File: config.mk
export PLATFORM = ihp-sg13g2
export DESIGN_NAME = pq_op_sequencer
export DESIGN_NICKNAME = d
export VERILOG_FILES = /design/src/rtl/pq_op_sequencer.sv
export SDC_FILE = /design/constraint.sdc
export NUM_CORES = 1
export LEC_CHECK = 0
export ABC_AREA = 1
export BUFFER_PORTS_ARGS = -buffer_cell sg13g2_buf_2
export CORE_MARGIN = 24
export CORE_UTILIZATION = 45
export DETAILED_ROUTE_END_ITERATION = 8
export PLACE_DENSITY = 0.75
export RECOVER_POWER = 100
export SLEW_MARGIN = 20
export SYNTH_ARGS = -nofsm -noshare
export SYNTH_HDL_FRONTEND = slang
export SYNTH_SLANG_ARGS = --single-unit
export TNS_END_PERCENT = 50
File: constraint.sdc
create_clock -name i_CLK -period 1.8 [get_ports i_CLK]
set_clock_uncertainty 0.15 [all_clocks]
set_input_delay 0.36 -clock i_CLK [delete_from_list [all_inputs] [get_ports i_CLK]]
set_output_delay 0.36 -clock i_CLK [all_outputs]
set_load 0.01 [all_outputs]
File: src/rtl/pq_op_sequencer.sv
// pq_op_sequencer: command front end for a max-first systolic priority queue.
// Ports: i_cmd_* in, o_pq_*/i_pq_* queue side, o_rsp_* out; PQ_SEQ_STATS_EN adds o_stat_*.
module pq_op_sequencer #(
  parameter int DATA_WIDTH = 16,
  parameter int ENQ_GAP    = 2,
  parameter int DEQ_GAP    = 3,
  parameter int CNT_WIDTH  = 16
) (
  input  logic                  i_CLK,
  input  logic                  i_RST,
  input  logic                  i_cmd_valid,
  output logic                  o_cmd_ready,
  input  logic [1:0]            i_cmd_op,
  input  logic [DATA_WIDTH-1:0] i_cmd_data,
  output logic                  o_pq_wrt,
  output logic                  o_pq_read,
  output logic [DATA_WIDTH-1:0] o_pq_data,
  input  logic                  i_pq_full,
  input  logic                  i_pq_empty,
  input  logic [DATA_WIDTH-1:0] i_pq_data,
  output logic                  o_rsp_valid,
  input  logic                  i_rsp_ready,
  output logic [DATA_WIDTH-1:0] o_rsp_data,
  output logic [1:0]            o_rsp_status
`ifdef PQ_SEQ_STATS_EN
  ,
  output logic [CNT_WIDTH-1:0]  o_stat_enq,
  output logic [CNT_WIDTH-1:0]  o_stat_deq,
  output logic [CNT_WIDTH-1:0]  o_stat_drop
`endif
);

  localparam logic [1:0] OP_PEEK = 2'b00;
  localparam logic [1:0] OP_ENQ  = 2'b01;
  localparam logic [1:0] OP_DEQ  = 2'b10;
  localparam logic [1:0] OP_REP  = 2'b11;

  localparam logic [1:0] ST_OK    = 2'b00;
  localparam logic [1:0] ST_DFULL = 2'b01;
  localparam logic [1:0] ST_DEMPT = 2'b10;

  localparam int GMAX = (ENQ_GAP > DEQ_GAP) ? ENQ_GAP : DEQ_GAP;
  localparam int GW   = (GMAX < 2) ? 1 : $clog2(GMAX);

  typedef enum logic [1:0] {
    IDLE,
    ISSUE,
    SETTLE,
    RESP
  } state_t;

  state_t                state_q, state_d;
  logic [1:0]            op_q, op_d;
  logic [DATA_WIDTH-1:0] data_q, data_d;
  logic [GW-1:0]         cnt_q, cnt_d;
  logic [DATA_WIDTH-1:0] rsp_q, rsp_d;
  logic [1:0]            sts_q, sts_d;
  logic                  ready;
  logic                  wrt;
  logic                  rd;
  logic                  rsp_vld;

  always_ff @(posedge i_CLK or posedge i_RST) begin
    if (i_RST) begin
      state_q <= IDLE;
      op_q    <= 2'b00;
      data_q  <= '0;
      cnt_q   <= '0;
      rsp_q   <= '0;
      sts_q   <= ST_OK;
    end else begin
      state_q <= state_d;
      op_q    <= op_d;
      data_q  <= data_d;
      cnt_q   <= cnt_d;
      rsp_q   <= rsp_d;
      sts_q   <= sts_d;
    end
  end

  always_comb begin
    state_d = state_q;
    op_d    = op_q;
    data_d  = data_q;
    cnt_d   = cnt_q;
    rsp_d   = rsp_q;
    sts_d   = sts_q;
    ready   = 1'b0;
    wrt     = 1'b0;
    rd      = 1'b0;
    rsp_vld = 1'b0;
    unique case (state_q)
      IDLE: begin
        ready = 1'b1;
        if (i_cmd_valid) begin
          op_d    = i_cmd_op;
          data_d  = i_cmd_data;
          state_d = ISSUE;
        end
      end
      ISSUE: begin
        // Queue status and top are only looked at in this cycle.
        state_d = RESP;
        sts_d   = ST_OK;
        rsp_d   = i_pq_data;
        unique case (op_q)
          OP_ENQ: begin
            rsp_d = data_q;
            if (i_pq_full) begin
              sts_d = ST_DFULL;
            end else begin
              wrt     = 1'b1;
              state_d = SETTLE;
              cnt_d   = GW'(ENQ_GAP - 1);
            end
          end
          OP_DEQ: begin
            if (i_pq_empty) begin
              sts_d = ST_DEMPT;
            end else begin
              rd      = 1'b1;
              state_d = SETTLE;
              cnt_d   = GW'(DEQ_GAP - 1);
            end
          end
          OP_REP: begin
            // Replace on full is fine: one out, one in.
            if (i_pq_empty) begin
              sts_d = ST_DEMPT;
            end else begin
              wrt     = 1'b1;
              rd      = 1'b1;
              state_d = SETTLE;
              cnt_d   = GW'(ENQ_GAP - 1);
            end
          end
          default: begin
          end
        endcase
      end
      SETTLE: begin
        if (cnt_q == '0) begin
          state_d = RESP;
        end else begin
          cnt_d = cnt_q - GW'(1);
        end
      end
      RESP: begin
        rsp_vld = 1'b1;
        if (i_rsp_ready) begin
          state_d = IDLE;
        end
      end
      default: begin
        state_d = IDLE;
      end
    endcase
  end

  // State resets to IDLE, so ready must be masked while reset is held.
  assign o_cmd_ready  = ready & ~i_RST;
  assign o_pq_wrt     = wrt;
  assign o_pq_read    = rd;
  assign o_pq_data    = data_q;
  assign o_rsp_valid  = rsp_vld;
  assign o_rsp_data   = rsp_q;
  assign o_rsp_status = sts_q;

`ifdef PQ_SEQ_STATS_EN
  logic [CNT_WIDTH-1:0] enq_q;
  logic [CNT_WIDTH-1:0] deq_q;
  logic [CNT_WIDTH-1:0] drop_q;
  logic                 drop;

  assign drop = (state_q == ISSUE) && (sts_d != ST_OK);

  always_ff @(posedge i_CLK or posedge i_RST) begin
    if (i_RST) begin
      enq_q  <= '0;
      deq_q  <= '0;
      drop_q <= '0;
    end else begin
      if (wrt && (enq_q != '1)) enq_q <= enq_q + 1'b1;
      if (rd && (deq_q != '1)) deq_q <= deq_q + 1'b1;
      if (drop && (drop_q != '1)) drop_q <= drop_q + 1'b1;
    end
  end

  assign o_stat_enq  = enq_q;
  assign o_stat_deq  = deq_q;
  assign o_stat_drop = drop_q;
`endif

endmodule

File: ihp-sg13g2_excerpts/config.mk
# Some lines of ihp-sg13g2/config.mk
# A value set with ?= is a default, which the design's own settings replace.
export DONT_USE_CELLS += \
sg13g2_lgcp_1 \
sg13g2_sighold \
sg13g2_slgcp_1 \
sg13g2_dfrbp_2
export CORE_MARGIN ?= 17.5
export PLACE_DENSITY ?= 0.65
export MIN_ROUTING_LAYER    ?= Metal2
export MAX_ROUTING_LAYER    ?= Metal5
File: ihp-sg13g2_excerpts/tech.lef
# Some lines of ihp-sg13g2/lef/sg13g2_tech.lef
LAYER Metal1
  TYPE ROUTING ;
  DIRECTION HORIZONTAL ;
  PITCH 0.42 ;
  WIDTH 0.16 ;
END Metal1
LAYER Metal2
  TYPE ROUTING ;
  DIRECTION VERTICAL ;
  PITCH 0.48 ;
  WIDTH 0.20 ;
END Metal2
LAYER Metal3
  TYPE ROUTING ;
  DIRECTION HORIZONTAL ;
  PITCH 0.42 ;
  WIDTH 0.20 ;
END Metal3
LAYER Metal4
  TYPE ROUTING ;
  DIRECTION VERTICAL ;
  PITCH 0.48 ;
  WIDTH 0.20 ;
END Metal4
LAYER Metal5
  TYPE ROUTING ;
  DIRECTION HORIZONTAL ;
  PITCH 0.42 ;
  WIDTH 0.20 ;
END Metal5
# Some lines of ihp-sg13g2/lef/sg13g2_stdcell.lef
SITE CoreSite
  CLASS CORE ;
  SIZE 0.48 BY 3.78 ;
END CoreSite
File: ihp-sg13g2_excerpts/setRC.tcl
# Some lines of ihp-sg13g2/setRC.tcl
# Resistance in kohm and capacitance in pF, per um of wire. Final timing uses extracted values instead.
set_layer_rc -layer Metal2 -resistance 2.53519E-03 -capacitance 1.69121E-04
set_layer_rc -layer Metal3 -resistance 1.54329E-03 -capacitance 1.82832E-04
set_layer_rc -layer Metal4 -resistance 6.31424E-04 -capacitance 1.66454E-04
set_layer_rc -layer Metal5 -resistance 6.84051E-04 -capacitance 8.57431E-05
set_wire_rc -signal -resistance 2.07259E-03 -capacitance 1.73072E-04
set_wire_rc -clock -resistance 2.48603E-03 -capacitance 1.44812E-04
File: ihp-sg13g2_excerpts/cells.lib
/* Parts of the Liberty data used for synthesis and timing (excerpt, values as in the source). It
   holds, for a selection of cell families, the type with the most instances after synthesis of run
   1. Some cells of the worst setup path after layout of run 1 are included. Delay tables are given
   for some arcs of that path, cut to the rows and columns near its slews and loads. The other
   tables are samples, cut to their first index points. Other cells, attributes and tables are
   omitted. */
/* ihp-sg13g2/lib/sg13g2_stdcell_typ_1p20V_25C.lib */
library (sg13g2_stdcell_typ_1p20V_25C) {
  delay_model : table_lookup;
  capacitive_load_unit (1,pf);
  leakage_power_unit : "1pW";
  time_unit : "1ns";
  voltage_unit : "1V";
  nom_temperature : 25;
  nom_voltage : 1.2;
  operating_conditions (sg13g2_stdcell_typ_1p20V_25C) {
    process : 1;
    temperature : 25;
    voltage : 1.2;
  }
  power_lut_template (POWER_7x7ds1) {
    variable_1 : input_transition_time;
    variable_2 : total_output_net_capacitance;
  }
  lu_table_template (TIMING_DELAY_7x7ds1) {
    variable_1 : input_net_transition;
    variable_2 : total_output_net_capacitance;
  }
  power_lut_template (passive_POWER_7x1ds1) {
    variable_1 : input_transition_time;
  }
  cell (sg13g2_a21oi_1) {
    area : 9.072;
    cell_leakage_power : 114.477;
    pin (Y) {
      direction : "output";
      function : "!((A1*A2)+B1)";
    }
    pin (A1) {
      direction : "input";
      capacitance : 0.00301392;
    }
    pin (A2) {
      direction : "input";
      capacitance : 0.00304949;
    }
    pin (B1) {
      direction : "input";
      capacitance : 0.00287829;
    }
  }
  cell (sg13g2_buf_1) {
    area : 7.2576;
    pin (X) {
      direction : "output";
      function : "A";
      timing () {
        related_pin : "A";
        timing_sense : positive_unate;
        timing_type : combinational;
        cell_rise (TIMING_DELAY_7x7ds1) {
          index_1 ("0.0966, 0.174");
          index_2 ("0.001, 0.0234");
          values ( \
            "0.0829743, 0.149228", \
            "0.103788, 0.170779" \
          );
        }
      }
    }
    pin (A) {
      direction : "input";
      capacitance : 0.00226339;
    }
  }
  cell (sg13g2_dfrbpq_1) {
    area : 48.9888;
    cell_leakage_power : 510.516;
    pin (Q) {
      direction : "output";
      function : "IQ";
      timing () {
        related_pin : "CLK";
        timing_sense : non_unate;
        timing_type : rising_edge;
        cell_rise (TIMING_DELAY_7x7ds1) {
          index_1 ("0.0186, 0.0966");
          index_2 ("0.001, 0.0234, 0.039");
          values ( \
            "0.156312, 0.221556, 0.264872", \
            "0.193883, 0.259702, 0.303134" \
          );
        }
      }
    }
    pin (CLK) {
      direction : "input";
      capacitance : 0.00276968;
      internal_power () {
        rise_power (passive_POWER_7x1ds1) {
          index_1 ("0.0186, 0.0966, 0.174");
          values ( \
            "0.0110468, 0.0106605, 0.0106869" \
          );
        }
      }
    }
    pin (D) {
      direction : "input";
      capacitance : 0.00141962;
    }
    pin (RESET_B) {
      direction : "input";
      capacitance : 0.00508666;
    }
    ff (IQ,IQN) {
      clear : "RESET_B'";
      clocked_on : "CLK";
      next_state : "D";
    }
  }
  cell (sg13g2_inv_1) {
    area : 5.4432;
    cell_leakage_power : 63.0032;
    pin (Y) {
      direction : "output";
      function : "!(A)";
      timing () {
        related_pin : "A";
        timing_sense : negative_unate;
        timing_type : combinational;
        cell_fall (TIMING_DELAY_7x7ds1) {
          index_1 ("0.0186, 0.0966, 0.174");
          index_2 ("0.001, 0.0234, 0.039");
          values ( \
            "0.0198838, 0.0721482, 0.106608", \
            "0.0396842, 0.11785, 0.155482", \
            "0.0504068, 0.151895, 0.196172" \
          );
        }
      }
    }
    pin (A) {
      direction : "input";
      capacitance : 0.00286745;
    }
  }
  cell (sg13g2_mux2_1) {
    area : 18.144;
    cell_leakage_power : 246.339;
    pin (X) {
      direction : "output";
      function : "(!S*A0)+(S*A1)";
      internal_power () {
        related_pin : "S";
        rise_power (POWER_7x7ds1) {
          index_1 ("0.0186, 0.0966, 0.174");
          index_2 ("0.001, 0.0234");
          values ( \
            "0.00907677, 0.00945737", \
            "0.00898543, 0.00934673", \
            "0.00895423, 0.00924473" \
          );
        }
      }
    }
    pin (A0) {
      direction : "input";
      capacitance : 0.00278055;
    }
    pin (A1) {
      direction : "input";
      capacitance : 0.00288461;
    }
    pin (S) {
      direction : "input";
      capacitance : 0.00505031;
    }
  }
  cell (sg13g2_nand2_1) {
    area : 7.2576;
    cell_leakage_power : 81.2456;
    pin (Y) {
      direction : "output";
      function : "!(A*B)";
    }
    pin (A) {
      direction : "input";
      capacitance : 0.00288593;
    }
    pin (B) {
      direction : "input";
      capacitance : 0.00297812;
    }
  }
  cell (sg13g2_nor2_1) {
    area : 7.2576;
    pin (Y) {
      direction : "output";
      function : "!(A+B)";
      timing () {
        related_pin : "B";
        timing_sense : negative_unate;
        timing_type : combinational;
        cell_rise (TIMING_DELAY_7x7ds1) {
          index_1 ("0.0186, 0.0966");
          index_2 ("0.001, 0.0234");
          values ( \
            "0.0354437, 0.167884", \
            "0.0583183, 0.203188" \
          );
        }
      }
    }
    pin (A) {
      direction : "input";
      capacitance : 0.00304068;
    }
    pin (B) {
      direction : "input";
      capacitance : 0.00291906;
    }
  }
}
### Use of the excerpt's cells after synthesis of run 1

Instances and area:

| cell | count | area (um^2) |
|---|---|---|
| dfrbpq_1 | 40 | 1,959.6 |
| nand2_1 | 28 | 203.2 |
| inv_1 | 22 | 119.8 |
| a21oi_1 | 20 | 181.4 |
| mux2_1 | 17 | 308.4 |
| nor2_1 | 5 | 36.3 |
| other types (13) | 46 | 518.3 |
| all cells | 178 | 3,327.0 |

### Cell delays on the worst setup path of the routed design of run 1

With extracted wires. A load is pins plus wire; the timer also models wire resistance, so a delay can differ from the table's value at that load.

| launch | value |
|---|---|
| path kind | register to output |
| launch clock arrival | 0.2195 ns |

Arcs:

| cell | timing arc | edges | input wire delay (ns) | input transition (ns) | load capacitance (pF) | arc delay (ns) |
|---|---|---|---|---|---|---|
| dfrbpq_1 | CLK->Q | rise->rise | 0.0000 | 0.0413 | 0.0077 | 0.1869 |
| inv_1 | A->Y | rise->fall | 0.0000 | 0.0415 | 0.0188 | 0.0732 |
| nor2_1 | B->Y | fall->rise | 0.0001 | 0.0673 | 0.0073 | 0.0890 |
| inv_1 | A->Y | rise->fall | 0.0000 | 0.0826 | 0.0325 | 0.1310 |
| nor3_1 | C->Y | fall->rise | 0.0002 | 0.1109 | 0.0042 | 0.1123 |
| buf_1 | A->X | rise->rise | 0.0000 | 0.1022 | 0.0132 | 0.1203 |

| at the end point | value |
|---|---|
| data arrival time | 0.9329 ns |
| required time | 1.2900 ns |
| setup slack | 0.3571 ns |

==> flow_metrics.env, run 1 <==
export IMPL_status="finished clean"
export IMPL_die_h_um=134
export IMPL_power_leakage_nw=210
export IMPL_nWellTaps=0
export IMPL_cts_setup_buffers=0
export IMPL_hold_buffers=0
export IMPL_final_layout_size_suffix_gt1_frac=0.178
export IMPL_root_buffer="buf_4"
export IMPL_placed_cells=267
export IMPL_wl_metal4_um=24
export IMPL_gp_congestion=0.516
export IMPL_max_slew_worst_pin_slew_ns=0.279
export IMPL_ys_top_cells_by_area="dfrbpq_1 (59%), mux2_1 (9.3%), nand2_1 (6.1%)"
export IMPL_synth_simple_area_share=0.105
export IMPL_power_frac_seq=0.584
export IMPL_min_period_ns=1.44
export IMPL_ys_seq_area_frac=0.589
export IMPL_syn_instance_count=178
export IMPL_maxCapViolations=0
export IMPL_grt_start_max_net_pins=9
export IMPL_syn_avg_cell_area_um2=18.7
export IMPL_grt_pass1_wl_mm=11.2
export IMPL_register_area_mm2=0.00196
export IMPL_ys_ff_latch=40
export IMPL_cp_end_kind="output pin"
export IMPL_detail_route_antenna_nets=0
export IMPL_cts_tree="done"
export IMPL_crit_fanout=7
export IMPL_drv_fanout=0
export IMPL_area_growth_pct=22.8
export IMPL_switching_share=0.280
export IMPL_die_w_um=134
export IMPL_setup_viol=0
export IMPL_rows=22
export IMPL_die_area_mm2=0.0180
export IMPL_layout_commonest_cell="buf_1"
export IMPL_hpwl_mm=6.22
export IMPL_vias=1450
export IMPL_hold_viol=0
export IMPL_routed_wl_mm=7.39
export IMPL_synthDistinctLibCells=19
export IMPL_final_cell_mix="buf_1 (59), dfrbpq_1 (40), buf_2 (38), nand2_1 (29), inv_1 (24)"
export IMPL_viasPerCell=5.25
export IMPL_switchingPower_mw=0.951
export IMPL_wl_per_cell_um=26.8
export IMPL_clock_sinks=40
export IMPL_cts_resized_gates=0
export IMPL_synthMuxAreaShare=0.0927
export IMPL_dr_pass1_iters=4
export IMPL_multi_input_area_mm2=0.00107
export IMPL_core_mm2=0.00715
export IMPL_place_area_mm2=0.00404
export IMPL_slew_headroom=0.889
export IMPL_rsz0062_at_grt="no"
export IMPL_instances_no_fill=276
export IMPL_intPower_mw=2.44
export IMPL_antenna_found_initial=0
export IMPL_ys_warn_count=1
export IMPL_cts_inserted_buffers=9
export IMPL_synthesis_nets=218
export IMPL_synth_top_cell_by_area="dfrbpq_1"
export IMPL_start_kind="flop"
export IMPL_arrival_ns=0.93
export IMPL_fmax_ghz=0.693
export IMPL_diodes=0
export IMPL_synth_top_area_frac=0.589
export IMPL_synth_comb_area_leader="compound AO/OA/AOI/OAI gates"
export IMPL_clockBufferDepth=2
export IMPL_synth_compound_area_frac=0.125
export IMPL_ios=78
export IMPL_fillers=412
export IMPL_top_layer="Metal4"
export IMPL_hp_class="reg2reg"
export IMPL_grt_pass1_vias=1671
export IMPL_pwr_share_comb=0.307
export IMPL_setup_tns_ns=0
export IMPL_grt_usage=0.0581
export IMPL_wl_metal2_mm=4.10
export IMPL_clk_latency_ns=0.22
export IMPL_gr_total_overflow=0
export IMPL_portBuffers=77
export IMPL_finalCritPeriodShare=0.802
export IMPL_wl_metal3_mm=3.27
export IMPL_stdcell_area_mm2=0.00409
export IMPL_drcViolationCount=0
export IMPL_start_util=0.466
export IMPL_final_nets=318
export IMPL_fin_util=0.572
export IMPL_crit_required_ns=1.29
export IMPL_cts_clk_slew_worst_paths_ns=0.04
export IMPL_p_per_area_mw_per_mm2=830
export IMPL_critPathKind="reg2out"
export IMPL_slew_violations=0
export IMPL_drt_initial_drc_count=77
export IMPL_synth_xor_area_frac=0
export IMPL_cts_htree_levels=3
export IMPL_peakVddDrop_mv=4.25
export IMPL_syn_area_mm2=0.00333
export IMPL_clock_power_share=0.109
-- metrics by stage --
step / power (mW) / setup WS, ns / hold slack (ns)
after detailed placement: 3.16 / 0.420 / 0.138
after global placement: 3.11 / 0.433 / 0.134
after CTS: 3.53 / 0.357 / 0.151
after floorplan: 2.68 / 0.386 / 0.137
after global routing: 3.63 / 0.212 / 0.160
final: 3.39 / 0.357 / 0.146
-- layer usage --
layer | vias to the layer above | GRT usage
Metal5 | - | 0
Metal3 | 7 | 0.0959
Metal2 | 618 | 0.141
Metal1 | 825 | -
Metal4 | 0 | 0
-- registers in the layout, indices dropped and copies added (netlist names) --
register      flops
cnt_q             2
o_pq_data        16
o_rsp_data       16
o_rsp_status      2
op_q              2
state_q           2
-- synthesized netlist by cell type (all sizes together) --
cell type  instances
buf                8
o21ai              4
nand2b             1
dfrbpq            40
a22oi             16
a21oi             20
nor2               5
inv               26
nand2             29
and2               1
nand3              6
mux2              17
nor3               3
a21o               2
-- kinds of logic after synthesis --
| group | after synthesis |
|---|---|
| buffers and inverters | 34 |
| and+or+nand+nor | 45 |
| DFF | 40 |
| muxes | 17 |
| AOI/OAI and AO/OA | 42 |
-- power by group through the flow --
stage               Combinational (mW)  Sequential [mW]  Clock (mW)
finish                            1.04             1.98       0.368
CTS                               1.15             2.00       0.378
global placement                  1.12             1.99           0
floorplan                        0.642             2.04           0
global route                      1.19             2.02       0.412
detailed placement                1.14             2.01           0
-- path summary, 6_finish.rpt --
| path | slack, ns | to | start | depth (start not counted) |
|---|---|---|---|---|
| min reg2reg | 0.15 | o_rsp_data[14] | o_rsp_data[14] | 2 |
| max | 0.36 | o_pq_read | state_q[0] | 5 |
| max reg2reg | 0.56 | o_rsp_data[2] | state_q[0] | 7 |
| max in group asynchronous | 0.82 | o_rsp_data[14] | i_RST | 4 |
| min in group asynchronous | 0.26 | o_rsp_status[1] | i_RST | 2 |
| min | 0.15 | o_rsp_data[14] | o_rsp_data[14] | 2 |
-- critical path, cell delays in order, from the launching register on --
cell,delay [ns]
dfrbpq_1,0.19
inv_1,0.07
nor2_1,0.09
inv_1,0.13
nor3_1,0.11
buf_1,0.12
-- cell type report --
type                    count  share of cell area
multi-input cells         104               0.262
inverters                  26              0.0373
repair buffers             97               0.189
flip-flops and latches     40               0.479
clock buffers               9              0.0320
Note: power is estimated with default switching activity, not from simulation.
==> run 2: changes to the inputs <==
--- a/config.mk
+++ b/config.mk
@@ -10,7 +10,7 @@
 export CORE_MARGIN = 24
 export CORE_UTILIZATION = 45
 export DETAILED_ROUTE_END_ITERATION = 8
-export PLACE_DENSITY = 0.75
+export PLACE_DENSITY = 0.78
 export RECOVER_POWER = 100
 export SLEW_MARGIN = 20
 export SYNTH_ARGS = -nofsm -noshare
==> constraint.sdc (replaced) <==
create_clock -name i_CLK -period 1.3 [get_ports i_CLK]
set_clock_uncertainty 0.15 [all_clocks]
set_input_delay 0.26 -clock i_CLK [delete_from_list [all_inputs] [get_ports i_CLK]]
set_output_delay 0.26 -clock i_CLK [all_outputs]
set_load 0.01 [all_outputs]
==> run 2 against run 1 <==
Hold slack got worse by 0.083 ns. Global-route usage increased by 0.17 points. Clock power grew 39%. Register-to-register slack worse by 0.46 ns. Via count is 6.4% higher.
==> flow_metrics.env, run 2 (same netlist as run 1, synthesis figures left out) <==
export IMPL_hold_buffers=0
export IMPL_critPathKind="reg2out"
export IMPL_finalCritPeriodShare=0.941
export IMPL_min_period_ns=1.22
export IMPL_die_h_um=134
export IMPL_grt_start_max_net_pins=9
export IMPL_wl_metal2_mm=4.01
export IMPL_dr_pass1_iters=4
export IMPL_nWellTaps=0
export IMPL_area_growth_pct=24.3
export IMPL_crit_required_ns=0.89
export IMPL_power_mw=4.79
export IMPL_final_cell_mix="buf_1 (56), dfrbpq_1 (40), buf_2 (39), nand2_1 (28), inv_1 (23)"
export IMPL_clk_latency_ns=0.23
export IMPL_core_mm2=0.00715
export IMPL_start_kind="flop"
export IMPL_rr_startpoint="state_q[1]"
export IMPL_wl_metal4_um=212
export IMPL_place_area_mm2=0.00407
export IMPL_p_per_area_mw_per_mm2=1160
export IMPL_max_slew_worst_pin_slew_ns=0.228
export IMPL_grt_pass1_vias=1650
export IMPL_start_util=0.466
export IMPL_drt_initial_drc_count=110
export IMPL_viasPerCell=5.59
export IMPL_die_area_mm2=0.0180
export IMPL_stdcell_area_mm2=0.00414
export IMPL_root_buffer="buf_4"
export IMPL_regToRegSetupSlack_ns=0.10
export IMPL_arrival_ns=0.81
export IMPL_hold_end="op_q[1]"
export IMPL_final_nets=318
export IMPL_fin_util=0.579
export IMPL_cts_inserted_buffers=9
export IMPL_antenna_found_initial=0
export IMPL_diodes=0
export IMPL_slew_violations=0
export IMPL_status="finished clean"
export IMPL_layout_commonest_cell="buf_1"
export IMPL_vias=1543
export IMPL_grt_usage=0.0598
export IMPL_drv_fanout=0
export IMPL_r2r_end="o_pq_data[5]"
export IMPL_hold_start="i_cmd_op[1]"
export IMPL_ios=78
export IMPL_rr_worst_depth=5
export IMPL_cts_clk_slew_worst_paths_ns=0.04
export IMPL_cp_end_kind="output pin"
export IMPL_grt_pass1_wl_mm=11.4
export IMPL_final_layout_size_suffix_gt1_frac=0.199
export IMPL_die_w_um=134
export IMPL_peakVddDrop_mv=8.83
export IMPL_gp_congestion=0.527
export IMPL_clock_sinks=40
export IMPL_hold_viol=0
export IMPL_clockBufferDepth=2
export IMPL_hp_class="in2reg"
export IMPL_detail_route_antenna_nets=0
export IMPL_drcViolationCount=0
export IMPL_setup_viol=0
export IMPL_routed_wl_mm=7.58
export IMPL_wl_metal3_mm=3.35
export IMPL_fillers=414
export IMPL_cts_htree_levels=3
export IMPL_maxCapViolations=0
export IMPL_fmax_ghz=0.818
export IMPL_crit_fanout=5
export IMPL_rows=22
export IMPL_wl_per_cell_um=27.5
export IMPL_hpwl_mm=6.18
export IMPL_hold_depth=3
export IMPL_power_leakage_nw=205
export IMPL_portBuffers=77
export IMPL_slew_headroom=0.909
export IMPL_cts_tree="done"
export IMPL_setup_tns_ns=0
export IMPL_gr_total_overflow=0
export IMPL_rsz0062_at_grt="no"
[run 2: final cells by class]
class	instances	area (µm²)	share of cell area
clock buffer	9	131	0.0316
inverter	26	158	0.0382
multi-input combinational	104	1080	0.261
sequential	40	1960	0.474
timing repair buffer	97	807	0.195
[run 2: worst max path at each step]
stage                     start  slack (ns)             to  cells past startpoint
finish                  op_q[0]        0.08       o_pq_wrt                      3
global route         state_q[0]        0.01      o_pq_read                      5
CTS                  state_q[0]        0.05      o_pq_read                      5
detailed placement  i_cmd_valid        0.14  o_pq_data[15]                      5
global placement    i_cmd_valid        0.16   o_pq_data[7]                      5
floorplan            state_q[0]        0.22      o_pq_read                      6
[run 2: repair_timing]
action | CTS | global route
gates resized for setup | 1 | 1
endpoints found under the setup margin | 2 | 1
hold endpoints to repair | 0 | 0
setup buffers | 1 | 0
[run 2: stage by stage]
stage / hold WS (ns) / setup slack (ns) / cells
2_1_floorplan: 0.137 / 0.222 / 178
3_3_place_gp: 0.134 / 0.165 / 266
3_5_place_dp: 0.139 / 0.138 / 266
4_1_cts: 0.0528 / 0.0528 / 276
5_1_grt: 0.0384 / 0.0132 / 276
6_report: 0.0631 / 0.0770 / 276
[run 2: critical path, stage by stage (launching register included)]
cell and delay, ns:
dfrbpq_1 0.24, nand3_1 0.16, a21oi_1 0.09, buf_1 0.10
[run 2: per-layer routing]
layer,part of all wire,track usage
Metal2,0.53,0.148
Metal3,0.44,0.0943
Metal4,0.028,0.00313
Metal5,0,0
[run 2: where the power goes]
part,internal (mW),total (mW),switching [mW]
logic,0.698,1.53,0.827
registers,2.49,2.75,0.260
clock network,0.253,0.510,0.257
